==> src/rtl/muldiv_pkg.sv <==
// Shared encodings for the iterative multiply/divide unit and its decode logic.
package muldiv_pkg;

  localparam logic [1:0] OP_MULTU = 2'b00;
  localparam logic [1:0] OP_MULT  = 2'b01;
  localparam logic [1:0] OP_DIVU  = 2'b10;
  localparam logic [1:0] OP_DIV   = 2'b11;

  typedef enum logic [1:0] {
    IDLE = 2'b00,
    CALC = 2'b01,
    FIX  = 2'b10,
    DONE = 2'b11
  } state_e;

endpackage

==> src/rtl/muldiv_unit_addsub.sv <==
// (WIDTH+1)-bit adder/subtractor shared by the multiply add step and the
// divide trial subtract. carry=1 on a subtract means no borrow (a >= b).
module muldiv_addsub #(
  parameter int WIDTH = 32
) (
  input  logic [WIDTH:0] a,
  input  logic [WIDTH:0] b,
  input  logic           sub,
  output logic [WIDTH:0] sum,
  output logic           carry
);

  // Two's-complement subtract folds into the add via inverted b and carry-in.
  always_comb begin
    {carry, sum} = {1'b0, a} + {1'b0, (sub ? ~b : b)} + {{(WIDTH + 1){1'b0}}, sub};
  end

endmodule

==> src/rtl/muldiv_unit.sv <==
// Multi-cycle multiply/divide unit holding the architectural HI/LO registers.
// Operands are reduced to magnitudes at launch, iterated unsigned for WIDTH
// cycles, and sign-corrected in the FIX cycle when HI/LO are written.
module muldiv_unit
  import muldiv_pkg::*;
#(
  parameter int WIDTH = 32
) (
  input  logic             clk,
  input  logic             rst_n,
  input  logic             start,
  input  logic [1:0]       op,
  input  logic [WIDTH-1:0] operand_a,
  input  logic [WIDTH-1:0] operand_b,
  input  logic             hi_we,
  input  logic             lo_we,
  input  logic [WIDTH-1:0] write_data,
  output logic             busy,
  output logic             done,
  output logic [WIDTH-1:0] hi,
  output logic [WIDTH-1:0] lo
);

  localparam int CNT_W = $clog2(WIDTH);
  localparam logic [CNT_W-1:0] LAST_ITER = CNT_W'(WIDTH - 1);

  state_e state_q, state_d;
  logic is_div_q, is_div_d;
  logic q_neg_q, q_neg_d;
  logic r_neg_q, r_neg_d;
  logic [CNT_W-1:0] cnt_q, cnt_d;
  logic [WIDTH-1:0] acc_hi_q, acc_hi_d;
  logic [WIDTH-1:0] acc_lo_q, acc_lo_d;
  logic [WIDTH-1:0] m_q, m_d;
  logic [WIDTH-1:0] hi_q, hi_d;
  logic [WIDTH-1:0] lo_q, lo_d;

  logic op_div, op_signed, a_neg, b_neg;
  logic [WIDTH-1:0] a_mag, b_mag;
  logic [WIDTH:0] as_a, as_b, as_sum;
  logic as_carry;
  logic [2*WIDTH-1:0] prod;

  // Multiply adds the multiplicand to the upper half; divide trial-subtracts
  // the divisor from the partial remainder with the next dividend bit shifted in.
  assign as_a = is_div_q ? {acc_hi_q, acc_lo_q[WIDTH-1]} : {1'b0, acc_hi_q};
  assign as_b = {1'b0, m_q};

  muldiv_addsub #(.WIDTH(WIDTH)) u_addsub (
    .a     (as_a),
    .b     (as_b),
    .sub   (is_div_q),
    .sum   (as_sum),
    .carry (as_carry)
  );

  // Decode the requested op and take operand magnitudes for signed ops.
  always_comb begin
    op_div    = (op == OP_DIVU) || (op == OP_DIV);
    op_signed = (op == OP_MULT) || (op == OP_DIV);
    a_neg     = op_signed & operand_a[WIDTH-1];
    b_neg     = op_signed & operand_b[WIDTH-1];
    a_mag     = a_neg ? (~operand_a + WIDTH'(1)) : operand_a;
    b_mag     = b_neg ? (~operand_b + WIDTH'(1)) : operand_b;
  end

  // Next-state, iteration datapath and HI/LO update.
  always_comb begin
    state_d  = state_q;
    is_div_d = is_div_q;
    q_neg_d  = q_neg_q;
    r_neg_d  = r_neg_q;
    cnt_d    = cnt_q;
    acc_hi_d = acc_hi_q;
    acc_lo_d = acc_lo_q;
    m_d      = m_q;
    hi_d     = hi_q;
    lo_d     = lo_q;
    prod     = {acc_hi_q, acc_lo_q};

    unique case (state_q)
      IDLE: begin
        if (start) begin
          state_d  = CALC;
          is_div_d = op_div;
          // A zero divisor keeps the all-ones quotient unnegated.
          q_neg_d  = (a_neg ^ b_neg) & ~(op_div & (operand_b == '0));
          r_neg_d  = a_neg;
          cnt_d    = '0;
          acc_hi_d = '0;
          acc_lo_d = a_mag;
          m_d      = b_mag;
        end else begin
          if (hi_we) hi_d = write_data;
          if (lo_we) lo_d = write_data;
        end
      end
      CALC: begin
        cnt_d = cnt_q + CNT_W'(1);
        if (cnt_q == LAST_ITER) state_d = FIX;
        if (is_div_q) begin
          acc_hi_d = as_carry ? as_sum[WIDTH-1:0] : as_a[WIDTH-1:0];
          acc_lo_d = {acc_lo_q[WIDTH-2:0], as_carry};
        end else if (acc_lo_q[0]) begin
          {acc_hi_d, acc_lo_d} = {as_sum, acc_lo_q[WIDTH-1:1]};
        end else begin
          {acc_hi_d, acc_lo_d} = {1'b0, acc_hi_q, acc_lo_q[WIDTH-1:1]};
        end
      end
      FIX: begin
        state_d = DONE;
        if (is_div_q) begin
          lo_d = q_neg_q ? (~acc_lo_q + WIDTH'(1)) : acc_lo_q;
          hi_d = r_neg_q ? (~acc_hi_q + WIDTH'(1)) : acc_hi_q;
        end else begin
          if (q_neg_q) prod = ~prod + (2 * WIDTH)'(1);
          hi_d = prod[2*WIDTH-1:WIDTH];
          lo_d = prod[WIDTH-1:0];
        end
      end
      DONE: state_d = IDLE;
      default: state_d = IDLE;
    endcase
  end

  // State and datapath registers; reset discards any in-flight operation.
  always_ff @(posedge clk) begin
    if (!rst_n) begin
      state_q  <= IDLE;
      is_div_q <= 1'b0;
      q_neg_q  <= 1'b0;
      r_neg_q  <= 1'b0;
      cnt_q    <= '0;
      acc_hi_q <= '0;
      acc_lo_q <= '0;
      m_q      <= '0;
      hi_q     <= '0;
      lo_q     <= '0;
    end else begin
      state_q  <= state_d;
      is_div_q <= is_div_d;
      q_neg_q  <= q_neg_d;
      r_neg_q  <= r_neg_d;
      cnt_q    <= cnt_d;
      acc_hi_q <= acc_hi_d;
      acc_lo_q <= acc_lo_d;
      m_q      <= m_d;
      hi_q     <= hi_d;
      lo_q     <= lo_d;
    end
  end

  assign busy = (state_q != IDLE);
  assign done = (state_q == DONE);
  assign hi   = hi_q;
  assign lo   = lo_q;

endmodule

==> config.mk <==
export PLATFORM = asap7
export DESIGN_NAME = muldiv_unit
export DESIGN_NICKNAME = d
export VERILOG_FILES = /design/src/rtl/muldiv_pkg.sv /design/src/rtl/muldiv_unit_addsub.sv /design/src/rtl/muldiv_unit.sv
export SDC_FILE = /design/constraint.sdc
export NUM_CORES = 1
export LEC_CHECK = 0
export BUFFER_PORTS_ARGS = -buffer_cell BUFx4_ASAP7_75t_R
export CAP_MARGIN = 20
export CORE_UTILIZATION = 62
export CORNER = BC
export DETAILED_ROUTE_END_ITERATION = 10
export PLACE_DENSITY = 0.86
export RECOVER_POWER = 50
export SYNTH_ARGS = -nofsm -noshare
export SYNTH_HDL_FRONTEND = slang
export SYNTH_HIERARCHICAL = 1
export SYNTH_MINIMUM_KEEP_SIZE = 0
export SYNTH_SLANG_ARGS = --single-unit
==> constraint.sdc <==
# times in ps, capacitances in fF
create_clock -name clk -period 730 [get_ports clk]
set_input_delay 36.5 -clock clk [delete_from_list [all_inputs] [get_ports clk]]
set_output_delay 36.5 -clock clk [all_outputs]
set_load 3 [all_outputs]
==> asap7_excerpts/config.mk <==
# From asap7/config.mk (excerpt)
# The design's config.mk overrides what is set with ?=.
export DONT_USE_CELLS          = *x1p*_ASAP7* *xp*_ASAP7*
export DONT_USE_CELLS          += SDF* ICG*
export IO_PLACER_H             ?= M4
export IO_PLACER_V             ?= M5
export PLACE_DENSITY ?= 0.60
export MIN_ROUTING_LAYER       ?= M2
export MIN_CLK_ROUTING_LAYER   ?= M4
export MAX_ROUTING_LAYER       ?= M7
==> asap7_excerpts/tech.lef <==
# From asap7/lef/asap7_tech_1x_201209.lef (excerpt)
LAYER M2
  TYPE ROUTING ;
  DIRECTION HORIZONTAL ;
  WIDTH 0.018 ;
  PITCH 0.045 0.036 ;
END M2
LAYER M3
  TYPE ROUTING ;
  DIRECTION VERTICAL ;
  PITCH 0.036 ;
  WIDTH 0.018 ;
END M3
LAYER M4
  TYPE ROUTING ;
  DIRECTION HORIZONTAL ;
  PITCH 0.048 ;
  WIDTH 0.024 ;
END M4
LAYER M5
  TYPE ROUTING ;
  DIRECTION VERTICAL ;
  PITCH 0.048 ;
  WIDTH 0.024 ;
END M5
LAYER M6
  TYPE ROUTING ;
  DIRECTION HORIZONTAL ;
  PITCH 0.064 ;
  WIDTH 0.032 ;
END M6
LAYER M7
  TYPE ROUTING ;
  DIRECTION VERTICAL ;
  PITCH 0.064 ;
  WIDTH 0.032 ;
  TYPE ROUTING ;
  DIRECTION VERTICAL ;
END M7
# From asap7/lef/asap7sc7p5t_28_R_1x_220121a.lef (excerpt)
SITE asap7sc7p5t
  CLASS CORE ;
  SIZE 0.054 BY 0.270 ;
END asap7sc7p5t
==> asap7_excerpts/setRC.tcl <==
# From asap7/setRC.tcl (excerpt)
# kohm/um and fF/um, for estimates until the routed wires are extracted.
set_layer_rc -layer M2 -resistance 4.62311E-02 -capacitance 1.84542E-01
set_layer_rc -layer M3 -resistance 3.63251E-02 -capacitance 1.53955E-01
set_layer_rc -layer M4 -resistance 2.03083E-02 -capacitance 1.89434E-01
set_layer_rc -layer M5 -resistance 1.93005E-02 -capacitance 1.71593E-01
set_layer_rc -layer M6 -resistance 1.18619E-02 -capacitance 1.76146E-01
set_layer_rc -layer M7 -resistance 1.25311E-02 -capacitance 1.47030E-01
set_wire_rc -signal -resistance 3.23151E-02 -capacitance 1.73323E-01
set_wire_rc -clock -resistance 5.13971E-02 -capacitance 1.44549E-01
==> asap7_excerpts/cells.lib <==
/* Excerpt of the cell library that the flow read, with its values unchanged. It holds, for a
   selection of cell families, the type with the most instances after synthesis. It also covers part
   of the worst setup path after layout. Some of that path's arcs have their delay table, with only
   the index points near the path's slews and loads. Of an arc's conditions, only those that set its
   delay on the path are kept. All files have the units and conditions of the first. Everything else
   is left out. */
/* asap7/lib/NLDM/asap7sc7p5t_AO_RVT_FF_nldm_211120.lib.gz */
library (asap7sc7p5t_AO_RVT_FF_nldm_211120) {
  delay_model : table_lookup;
  capacitive_load_unit (1,ff);
  leakage_power_unit : "1pW";
  time_unit : "1ps";
  voltage_unit : "1V";
  input_threshold_pct_fall : 50;
  input_threshold_pct_rise : 50;
  nom_temperature : 0;
  nom_voltage : 0.77;
  output_threshold_pct_fall : 50;
  output_threshold_pct_rise : 50;
  slew_lower_threshold_pct_fall : 10;
  slew_lower_threshold_pct_rise : 10;
  slew_upper_threshold_pct_fall : 90;
  slew_upper_threshold_pct_rise : 90;
  operating_conditions (PVT_0P77V_0C) {
    process : 1;
    temperature : 0;
    voltage : 0.77;
  }
  cell (AO21x1_ASAP7_75t_R) {
    area : 0.08748;
    leakage_power () {
      value : 82.0151;
    }
    pin (Y) {
      direction : output;
      function : "(A1 * A2) + (B)";
      max_capacitance : 46.08;
    }
    pin (A1) {
      direction : input;
      capacitance : 0.620008;
    }
    pin (A2) {
      direction : input;
      capacitance : 0.634173;
    }
    pin (B) {
      direction : input;
      capacitance : 0.634463;
    }
  }
}
/* asap7/lib/NLDM/asap7sc7p5t_INVBUF_RVT_FF_nldm_220122.lib.gz */
library (asap7sc7p5t_INVBUF_RVT_FF_nldm_211120) {
  lu_table_template (delay_template_7x7_x1) {
    variable_1 : input_net_transition;
    variable_2 : total_output_net_capacitance;
  }
  cell (BUFx2_ASAP7_75t_R) {
    area : 0.0729;
    leakage_power () {
      value : 86.9786;
    }
    pin (Y) {
      direction : output;
      function : "A";
      max_capacitance : 92.16;
    }
    pin (A) {
      direction : input;
      capacitance : 0.577042;
    }
  }
  cell (BUFx6f_ASAP7_75t_R) {
    area : 0.1458;
    pin (Y) {
      direction : output;
      function : "A";
      max_capacitance : 184.32;
      timing () {
        related_pin : "A";
        timing_sense : positive_unate;
        timing_type : combinational;
        cell_fall (delay_template_7x7_x1) {
          index_1 ("40, 80, 160");
          index_2 ("46.08, 92.16");
          values ( \
            "39.6808, 57.9089", \
            "46.4456, 64.7215", \
            "55.8543, 74.0139" \
          );
        }
      }
    }
    pin (A) {
      direction : input;
      capacitance : 1.33316;
    }
  }
  cell (INVx1_ASAP7_75t_R) {
    area : 0.04374;
    leakage_power () {
      value : 32.6162;
    }
    pin (Y) {
      direction : output;
      function : "!A";
      max_capacitance : 46.08;
    }
    pin (A) {
      direction : input;
      capacitance : 0.683716;
    }
  }
}
/* asap7/lib/NLDM/asap7sc7p5t_OA_RVT_FF_nldm_211120.lib.gz */
library (asap7sc7p5t_OA_RVT_FF_nldm_211120) {
  lu_table_template (delay_template_7x7_x1) {
    variable_1 : input_net_transition;
    variable_2 : total_output_net_capacitance;
  }
  cell (OA222x2_ASAP7_75t_R) {
    area : 0.17496;
    pin (Y) {
      direction : output;
      function : "(A1 * B1 * C1) + (A1 * B1 * C2) + (A1 * B2 * C1) + (A1 * B2 * C2) + (A2 * B1 * C1) + (A2 * B1 * C2) + (A2 * B2 * C1) + (A2 * B2 * C2)";
      max_capacitance : 92.16;
      timing () {
        related_pin : "B1";
        timing_sense : positive_unate;
        timing_type : combinational;
        when : "(!A1 * A2 * !B2 * !C1 * C2)";
        cell_rise (delay_template_7x7_x1) {
          index_1 ("20, 40");
          index_2 ("1.44, 2.88");
          values ( \
            "27.8525, 30.9204", \
            "31.6, 34.6943" \
          );
        }
      }
    }
    pin (A1) {
      direction : input;
      capacitance : 0.652848;
    }
    pin (A2) {
      direction : input;
      capacitance : 0.609361;
    }
    pin (B1) {
      direction : input;
      capacitance : 0.608128;
    }
    pin (B2) {
      direction : input;
      capacitance : 0.56258;
    }
    pin (C1) {
      direction : input;
      capacitance : 0.611638;
    }
    pin (C2) {
      direction : input;
      capacitance : 0.578249;
    }
  }
}
/* asap7/lib/NLDM/asap7sc7p5t_SIMPLE_RVT_FF_nldm_211120.lib.gz */
library (asap7sc7p5t_SIMPLE_RVT_FF_nldm_250407) {
  lu_table_template (delay_template_7x7) {
    variable_1 : input_net_transition;
    variable_2 : total_output_net_capacitance;
  }
  cell (AND4x1_ASAP7_75t_R) {
    area : 0.10206;
    pin (Y) {
      direction : output;
      function : "(A * B * C * D)";
      max_capacitance : 46.08;
      timing () {
        related_pin : "C";
        timing_sense : positive_unate;
        timing_type : combinational;
        cell_rise (delay_template_7x7) {
          index_1 ("20, 40");
          index_2 ("0.72, 1.44");
          values ( \
            "23.4164, 26.2972", \
            "25.615, 28.5882" \
          );
        }
      }
    }
    pin (A) {
      direction : input;
      capacitance : 0.65759;
    }
    pin (B) {
      direction : input;
      capacitance : 0.613859;
    }
    pin (C) {
      direction : input;
      capacitance : 0.612111;
    }
    pin (D) {
      direction : input;
      capacitance : 0.630056;
    }
  }
  cell (NAND2x1_ASAP7_75t_R) {
    area : 0.08748;
    pin (Y) {
      direction : output;
      function : "(!A) + (!B)";
      max_capacitance : 46.08;
      timing () {
        related_pin : "A";
        timing_sense : negative_unate;
        timing_type : combinational;
        cell_rise (delay_template_7x7) {
          index_1 ("40, 80, 160");
          index_2 ("0.72, 1.44, 2.88");
          values ( \
            "16.4925, 19.5726, 24.8797", \
            "22.6271, 26.6672, 33.6571", \
            "31.9254, 37.2873, 46.4897" \
          );
        }
      }
    }
    pin (A) {
      direction : input;
      capacitance : 1.07898;
    }
    pin (B) {
      direction : input;
      capacitance : 1.08055;
    }
  }
  cell (NOR2x1_ASAP7_75t_R) {
    area : 0.08748;
    pin (Y) {
      direction : output;
      function : "(!A * !B)";
      max_capacitance : 46.08;
      timing () {
        related_pin : "B";
        timing_sense : negative_unate;
        timing_type : combinational;
        cell_rise (delay_template_7x7) {
          index_1 ("10, 20, 40");
          index_2 ("0.72, 1.44");
          values ( \
            "7.35075, 9.4301", \
            "9.11875, 11.9025", \
            "11.4874, 15.1058" \
          );
        }
      }
    }
    pin (A) {
      direction : input;
      capacitance : 1.08944;
    }
    pin (B) {
      direction : input;
      capacitance : 1.10419;
    }
  }
  cell (OR2x2_ASAP7_75t_R) {
    area : 0.08748;
    pin (Y) {
      direction : output;
      function : "(A) + (B)";
      max_capacitance : 92.16;
      timing () {
        related_pin : "B";
        timing_sense : positive_unate;
        timing_type : combinational;
        cell_rise (delay_template_7x7) {
          index_1 ("5, 10");
          index_2 ("1.44, 2.88");
          values ( \
            "13.5232, 15.8733", \
            "15.043, 17.3886" \
          );
        }
      }
    }
    pin (A) {
      direction : input;
      capacitance : 0.574119;
    }
    pin (B) {
      direction : input;
      capacitance : 0.572042;
    }
  }
}
/* asap7/lib/NLDM/asap7sc7p5t_SEQ_RVT_FF_nldm_220123.lib */
library (asap7sc7p5t_SEQ_RVT_FF_nldm_220123) {
  lu_table_template (delay_template_7x7) {
    variable_1 : input_net_transition;
    variable_2 : total_output_net_capacitance;
  }
  cell (DFFHQNx3_ASAP7_75t_R) {
    area : 0.32076;
    pin (QN) {
      direction : output;
      function : "IQN";
      max_capacitance : 92.16;
      timing () {
        related_pin : "CLK";
        timing_sense : non_unate;
        timing_type : rising_edge;
        cell_rise (delay_template_7x7) {
          index_1 ("5, 10, 20");
          index_2 ("46.08, 92.16");
          values ( \
            "95.5614, 136.996", \
            "97.1546, 138.587", \
            "99.7151, 141.156" \
          );
        }
      }
    }
    pin (CLK) {
      direction : input;
      capacitance : 0.522174;
    }
    pin (D) {
      direction : input;
      capacitance : 0.621641;
    }
    ff (IQN,IQNN) {
      clocked_on : "CLK";
      next_state : "!D";
    }
  }
}
---- Yosys cells after proc, flatten, opt, wreduce, memory -nomap -nowiden ----
Index checks and enable logic that the tools add are counted.
storage, ports and cells
  output and inout bits ................... 66
  register bits ........................... 170
  word-level logic and storage cells ...... 83
  input bits .............................. 103
cells by class
  muxes and demuxes ....................... 29
  bitwise operators ....................... 12
  reductions and logical operators ........ 12
  eq/ne operators ......................... 12
  $add $sub $neg .......................... 8
operators with widths
  cell                                                                    number
  32-bit two-way mux                                                      17
  32-bit case mux with 2 select lines                                     4
  32-bit by 1-bit adder with 32-bit output (second input constant)        4
  32-bit NOT                                                              4
  33-bit two-way mux                                                      2
  64-bit by 1-bit adder with 64-bit output (second input constant)        1
  64-bit two-way mux                                                      1
  64-bit NOT                                                              1
  33-bit by 33-bit adder with 34-bit output                               1
  34-bit by 1-bit adder with 34-bit output                                1
  32-bit NOT with 33-bit output                                           1
  32-bit zero test                                                        1
  2-bit inequality test (second input constant)                           5
  5-bit case mux with 2 select lines                                      1
  2-bit equality test (second input constant)                             4
  2-bit case mux with 4 select lines                                      1
  2-bit AND reduction                                                     3
  3-bit AND reduction                                                     2
  2-bit nonzero test                                                      3
  5-bit by 1-bit adder with 5-bit output (second input constant)          1
  5-bit equality test (second input constant)                             1
  5-bit two-way mux                                                       1
  1-bit bitwise AND                                                       4
  2-bit by 1-bit equality test with 1-bit output (second input constant)  2
  5 further kinds                                                         7

---- Longest topological paths before layout ----
  word-level depth ........................ 7
  gate-level depth with buffers ........... 23
  depth with buffers taken out ............ 17

---- By module ----
The synthesis kept the hierarchy.
modules (own cells, without submodules)
  module         seq. area each (sq um)  cells an instance  instances  area each (sq um)
  muldiv_unit    49.572                  1762               1          202.414
  muldiv_addsub  0.000                   546                1          59.749

---- Worst setup path before layout ----
OpenSTA, ideal clock, no wires.
  path type ............................... register -> register
  start point ............................. register is_div_q
  end point ............................... register acc_hi_q[28]
  data arrival time ....................... 540.4 ps
  stages on the path, launching flop included .. 24
  path slack .............................. 174.4 ps
  data required time ...................... 714.8 ps
  path buffers ............................ 8
  library setup time ...................... 15.2 ps
  period minus slack after synthesis ...... 555.6 ps
  path through ............................ DFFHQNx1 > INVx1 > BUFx2 > BUFx2 > BUFx2 > BUFx2 > BUFx3 > BUFx2 > BUFx2 > BUFx2 > XOR2x2 > FAx1 > NAND2x1 > MAJx2 > AO32x2 > OA211x2 > OA211x2 > AO21x1 > XNOR2x2 > NAND2x1 > OA211x2 > OR3x1 > OA21x2 > NOR2x1
between the ends
  word-level cells in the longest chain between the ends .. 6
  elaborated cells between the ends (all ways) .. 8
  classes of those cells .................. 2 x add/sub; 6 x mux
ends and longest elaborated chain
  what                                          RTL line                                     text
  from (decl)                                   muldiv_unit.sv:28                            logic is_div_q, is_div_d;
  from (signal assigned)                        muldiv_unit.sv:141                           is_div_q <= is_div_d;
  33-bit two-way mux, on equally long branches  muldiv_unit.sv:46, muldiv_unit_addsub.sv:15
  33-bit by 33-bit adder with 34-bit output     muldiv_unit_addsub.sv:15                     {carry, sum} = {1'b0, a} + {1'b0, (sub ? ~b : b)} + {{(WIDTH + 1){1'b0}}, sub};
  34-bit by 1-bit adder with 34-bit output *    muldiv_unit_addsub.sv:15
  via as_sum[28]                                muldiv_unit.sv:40                            logic [WIDTH:0] as_a, as_b, as_sum;
  32-bit two-way mux *                          muldiv_unit.sv:102                           acc_hi_d = as_carry ? as_sum[WIDTH-1:0] : as_a[WIDTH-1:0];
  32-bit two-way mux *                          muldiv_unit.sv:101                           if (is_div_q) begin
  32-bit case mux with 2 select lines *         muldiv_unit.sv:81                            unique case (state_q)
  to (signal assigned)                          muldiv_unit.sv:145                           acc_hi_q <= acc_hi_d;
  to (decl)                                     muldiv_unit.sv:32                            logic [WIDTH-1:0] acc_hi_q, acc_hi_d;
The timed path passes the listed nets; every way through them passes the cells marked *.
A chain may end at the register's enable or synchronous reset.

---- Worst setup path after layout ----
  start point ............................. register is_div_q
  end point ............................... register acc_hi_q[9]
between the ends
  word-level cells in the longest chain between the ends .. 6
  elaborated cells between the ends (all ways) .. 8
  classes of those cells .................. 2 x add/sub; 6 x mux
ends and longest elaborated chain
  what                                          RTL line                                     text
  33-bit two-way mux, on equally long branches  muldiv_unit.sv:46, muldiv_unit_addsub.sv:15
  33-bit by 33-bit adder with 34-bit output     muldiv_unit_addsub.sv:15
  34-bit by 1-bit adder with 34-bit output *    muldiv_unit_addsub.sv:15
  via as_carry                                  muldiv_unit.sv:41                            logic as_carry;
  32-bit two-way mux *                          muldiv_unit.sv:102
  32-bit two-way mux *                          muldiv_unit.sv:101
  32-bit case mux with 2 select lines *         muldiv_unit.sv:81
Marks and branches as above.

---- Cells and area after synthesis, for the excerpt's cell types ----
cells by type
  cell type         number  area of all instances (sq um)
  AO21x1            253     22.132
  INVx1             204     8.923
  BUFx2             181     13.195
  NAND2x1           171     14.959
  NOR2x1            78      6.823
  AND4x1            63      6.430
  OR2x2             48      4.199
  BUFx6f            3       0.437
  OA222x2           1       0.175
  other types (35)  1306    184.889
  all cells         2308    262.163

---- Cell delays on the worst setup path of the routed design ----
Loads are pin plus wire capacitance. Wire resistance can move a delay away from a plain table lookup.
start of the path
  path type ............................... register -> register
  clock arrival at the launching flip-flop .. 71.0 ps
arc by arc
  cell type  pins       transitions   wire delay to the input (ps)  slew at the input (ps)  load capacitance (fF)  arc delay (ps)
  DFFHQNx3   CLK -> QN  rise -> rise  0.0                           14.8                    48.66                  92.5
  INVx3      A -> Y     rise -> fall  17.9                          131.0                   67.99                  82.1
  BUFx6f     A -> Y     fall -> fall  8.7                           156.2                   77.45                  49.7
  NAND2x1    A -> Y     fall -> rise  35.3                          132.2                   0.76                   29.0
  OA222x2    B1 -> Y    rise -> rise  0.1                           29.1                    0.78                   28.1
  AO21x1     B -> Y     rise -> rise  0.1                           10.4                    2.44                   16.7
  AO32x1     A2 -> Y    rise -> rise  0.2                           17.9                    2.98                   26.6
  AO21x1     A2 -> Y    rise -> rise  0.3                           23.1                    3.33                   23.9
  AND4x1     C -> Y     rise -> rise  0.1                           23.4                    0.61                   23.4
  OR2x2      B -> Y     rise -> rise  0.0                           9.7                     2.63                   16.7
  AO221x2    B1 -> Y    rise -> rise  0.5                           11.6                    0.84                   21.5
  BUFx3      A -> Y     rise -> rise  0.1                           9.0                     62.49                  56.9
  NAND2x1    A -> Y     rise -> fall  27.2                          161.5                   0.71                   9.5
  OA211x2    B -> Y     fall -> fall  0.1                           22.0                    0.74                   29.6
  OR3x1      C -> Y     fall -> fall  0.1                           13.8                    0.87                   21.8
  OA21x2     B -> Y     fall -> fall  0.1                           12.3                    1.26                   14.6
  NOR2x1     B -> Y     fall -> rise  0.1                           12.3                    0.66                   7.6
at the end point
  data arrival time ....................... 712.0 ps
  data required time ...................... 784.1 ps
  path slack .............................. 72.1 ps

==> flow_summary.json <==
{
  "track_usage": 0.150,
  "yosysSeqAreaShare": 0.189,
  "synth_cell_types": 44,
  "seqPwrFrac": 0.271,
  "diodes": 0,
  "grt_setup_unrepaired": "false",
  "setup_viol": 0,
  "drive_gt1_frac": 0.412,
  "fin_nets": 2427,
  "cts-resized-gates": 0,
  "p_clk_frac": 0.230,
  "cp_data_arrival_time_ps": 712,
  "clock_skew_ps": 10.3,
  "hold_slack_ps": 3.10,
  "routed-via-count": 22500,
  "cp-start-kind": "flop",
  "avgSynthCellArea_um2": 0.114,
  "rows": 75,
  "ioPinCount": 169,
  "dieHeight_um": 22.6,
  "wl_m2_um": 2230,
  "yosys_warnings": 33,
  "io_buffers": 168,
  "synth_common_cells": "253 x AO21x1, 204 x INVx1, 181 x BUFx2, 176 x OA21x2, 174 x OA211x2",
  "status": "completed",
  "switching_share": 0.364,
  "place.gp.congestion": 0.619,
  "finalCriticalPeriod_ps": 658,
  "gr-usage-m4": 0.0421,
  "grt_overflow": 0,
  "drt_iter0_markers": 704,
  "drtPass1Iterations": 4,
  "grtUsagem2": 0.360,
  "drtAntennaViolNets": 0,
  "fin_crit_sh": 0.901,
  "p_int_mw": 1.02,
  "ys_top_cells_by_area": "DFFHQNx1 19%, XNOR2x2 9.5%, AO21x1 8.4%",
  "syn_area_um2": 262,
  "ys.flop_type": "DFFHQNx1",
  "routedWlPerCell_um": 2.64,
  "combPwrFrac": 0.500,
  "grt_pass1_wl_um": 9960,
  "synthArstFlopShare": 0,
  "leakagePower_nw": 192,
  "die_w_um": 22.6,
  "cts_post_setup_buffers_inserted": 0,
  "cts_tree": "done",
  "max_freq_ghz": 1.52,
  "switchingPower_mw": 0.582,
  "clk_pin_slew_ps": 17,
  "drt-total-wl_um": 6560,
  "synth.most_common_cell": "AO21x1",
  "cts.sinks": 170,
  "tightest_slew_ps": 299,
  "grt-busiest-layer": "M2",
  "finalHoldViolCount": 0,
  "use_m3": 0.298,
  "worstSetupPathType": "flop to flop",
  "cp.required_ps": 784,
  "route.detailed.drc": 0,
  "htree_num_levels": 4,
  "synth_top_area_cell": "DFFHQNx1",
  "slew_headroom": 0.0662,
  "m3_length_um": 3130,
  "synth_seq_cells": 170,
  "clk_latency_ps": 71,
  "netlist_instances": 2308,
  "ir_drop_mv": 3.04,
  "cp-end-kind": "flop",
  "root_buffer": "BUFx4",
  "synth_top_area_frac": 0.189,
  "drv_cap": 0,
  "hold_buffers": 9,
  "dp_hpwl_um": 4940,
  "syn_to_final_growth_pct": 5.95,
  "ctsLongestPathBuffers": 2,
  "start_util": 0.631,
  "power_density_mw_per_mm2": 5760,
  "slew_viol_final": 0,
  "grt_pass1_vias": 19100,
  "tns_ps": 0,
  "dieArea_um2": 509,
  "core_area_um2": 416,
  "cp_max_fo": 84,
  "hold_path.class": "input pin to flop",
  "grt_max_degree": 128,
  "cts_made_buffers": 17,
  "vias_per_cell": 9.04,
  "wl_m4_um": 1020
}
## final timing paths
path	start	end	slack (ps)	cells past startpoint
setup / recovery	is_div_q	acc_hi_q[9]	72	16
hold / removal	write_data[7]	hi[7]	3	3
setup reg to reg	is_div_q	acc_hi_q[9]	72	16
hold reg to reg	lo[24]	lo[24]	41	1
## power by group through the flow
stage	registers (mW)	logic, mW	clock network, mW
2_1_floorplan	0.416	0.705	0
3_3_place_gp	0.442	0.771	0
3_5_place_dp	0.442	0.780	0
4_1_cts	0.431	0.783	0.367
5_1_grt	0.434	0.819	0.378
6_report	0.433	0.799	0.368
## cell usage in the layout (no fill, tap or decap), types with 5 or more instances in the layout
| cell | n |
|---|---|
| AO31x2 | 9 |
| OR5x1 | 9 |
| OR4x1 | 18 |
| AO21x1 | 253 |
| AND5x1 | 21 |
| OR2x2 | 48 |
| AO32x1 | 32 |
| BUFx10 | 16 |
| XOR2x2 | 40 |
| AOI21x1 | 33 |
| OA31x2 | 9 |
| AOI211x1 | 10 |
| NAND2x1 | 171 |
| AOI22x1 | 5 |
| AND2x2 | 110 |
| OA21x2 | 176 |
| OAI21x1 | 20 |
| AO221x1 | 69 |
| XNOR2x2 | 155 |
| AND3x1 | 88 |
| OA211x2 | 174 |
| BUFx2 | 17 |
| OR3x1 | 103 |
| NOR2x1 | 78 |
| MAJx2 | 6 |
| INVx1 | 201 |
| AND4x1 | 63 |
| DFFHQNx1 | 169 |
| AO22x1 | 7 |
| NAND3x1 | 11 |
| BUFx4 | 169 |
## cells by family (layout without fill, tap and decap cells)
| group | Yosys count | count (layout) | share of synthesized area |
|---|---|---|---|
| compound gates | 810 | 810 | 0.344 |
| xor+xnor | 196 | 196 | 0.120 |
| fa+ha+maj | 7 | 7 | 0.00378 |
| buf+inv | 400 | 425 | 0.0900 |
| flops | 170 | 170 | 0.189 |
| other cells | 1 | 3 | 0.000167 |
| simple gates | 724 | 724 | 0.253 |
## area by class of cell
type,instances,area [um2]
clock buffer,22,4.99
clock inverter,9,1.78
fill,2171,138
inverter,204,8.98
multi-input combinational,1737,189
sequential,170,49.6
tap,150,4.37
tie,3,0.131
timing repair buffer,190,19.0
## registers in the layout, indices dropped and copies added (netlist names)
register	count
acc_hi_q	32
acc_lo_q	32
hi	32
lo	32
m_q	32
cnt_q	5
state_q	2
is_div_q	1
q_neg_q	1
r_neg_q	1
## per-stage QoR
stage          utilization  power (mW)  instance area [um2]  setup WS [ps]  std cells
2_1_floorplan            -        1.12                  262            174       2310
3_3_place_gp         0.650        1.21                  270            140       2440
3_5_place_dp         0.650        1.22                  270            134       2440
4_1_cts              0.668        1.58                  277            125       2480
5_1_grt              0.668        1.63                  278           67.2       2485
6_report             0.668        1.60                  278           72.1       2485
## metal layers
| layer | vias up | share of wire |
|---|---|---|
| M7 | - | 0 |
| M3 | 2097 | 0.48 |
| M5 | 0 | 0.027 |
| M2 | 11900 | 0.34 |
| M4 | 175 | 0.16 |
| M6 | 0 | 0 |
| M1 | 8267 | - |
## critical path: stages, from the launching register on
cell      delay (ps)
DFFHQNx3          93
INVx3             82
BUFx6f            50
NAND2x1           29
OA222x2           28
AO21x1            17
AO32x1            27
AO21x1            24
AND4x1            23
OR2x2             17
AO221x2           21
BUFx3             57
NAND2x1           10
OA211x2           30
OR3x1             22
OA21x2            15
NOR2x1             8
No activity file was read; power rests on OpenSTA's default activity.
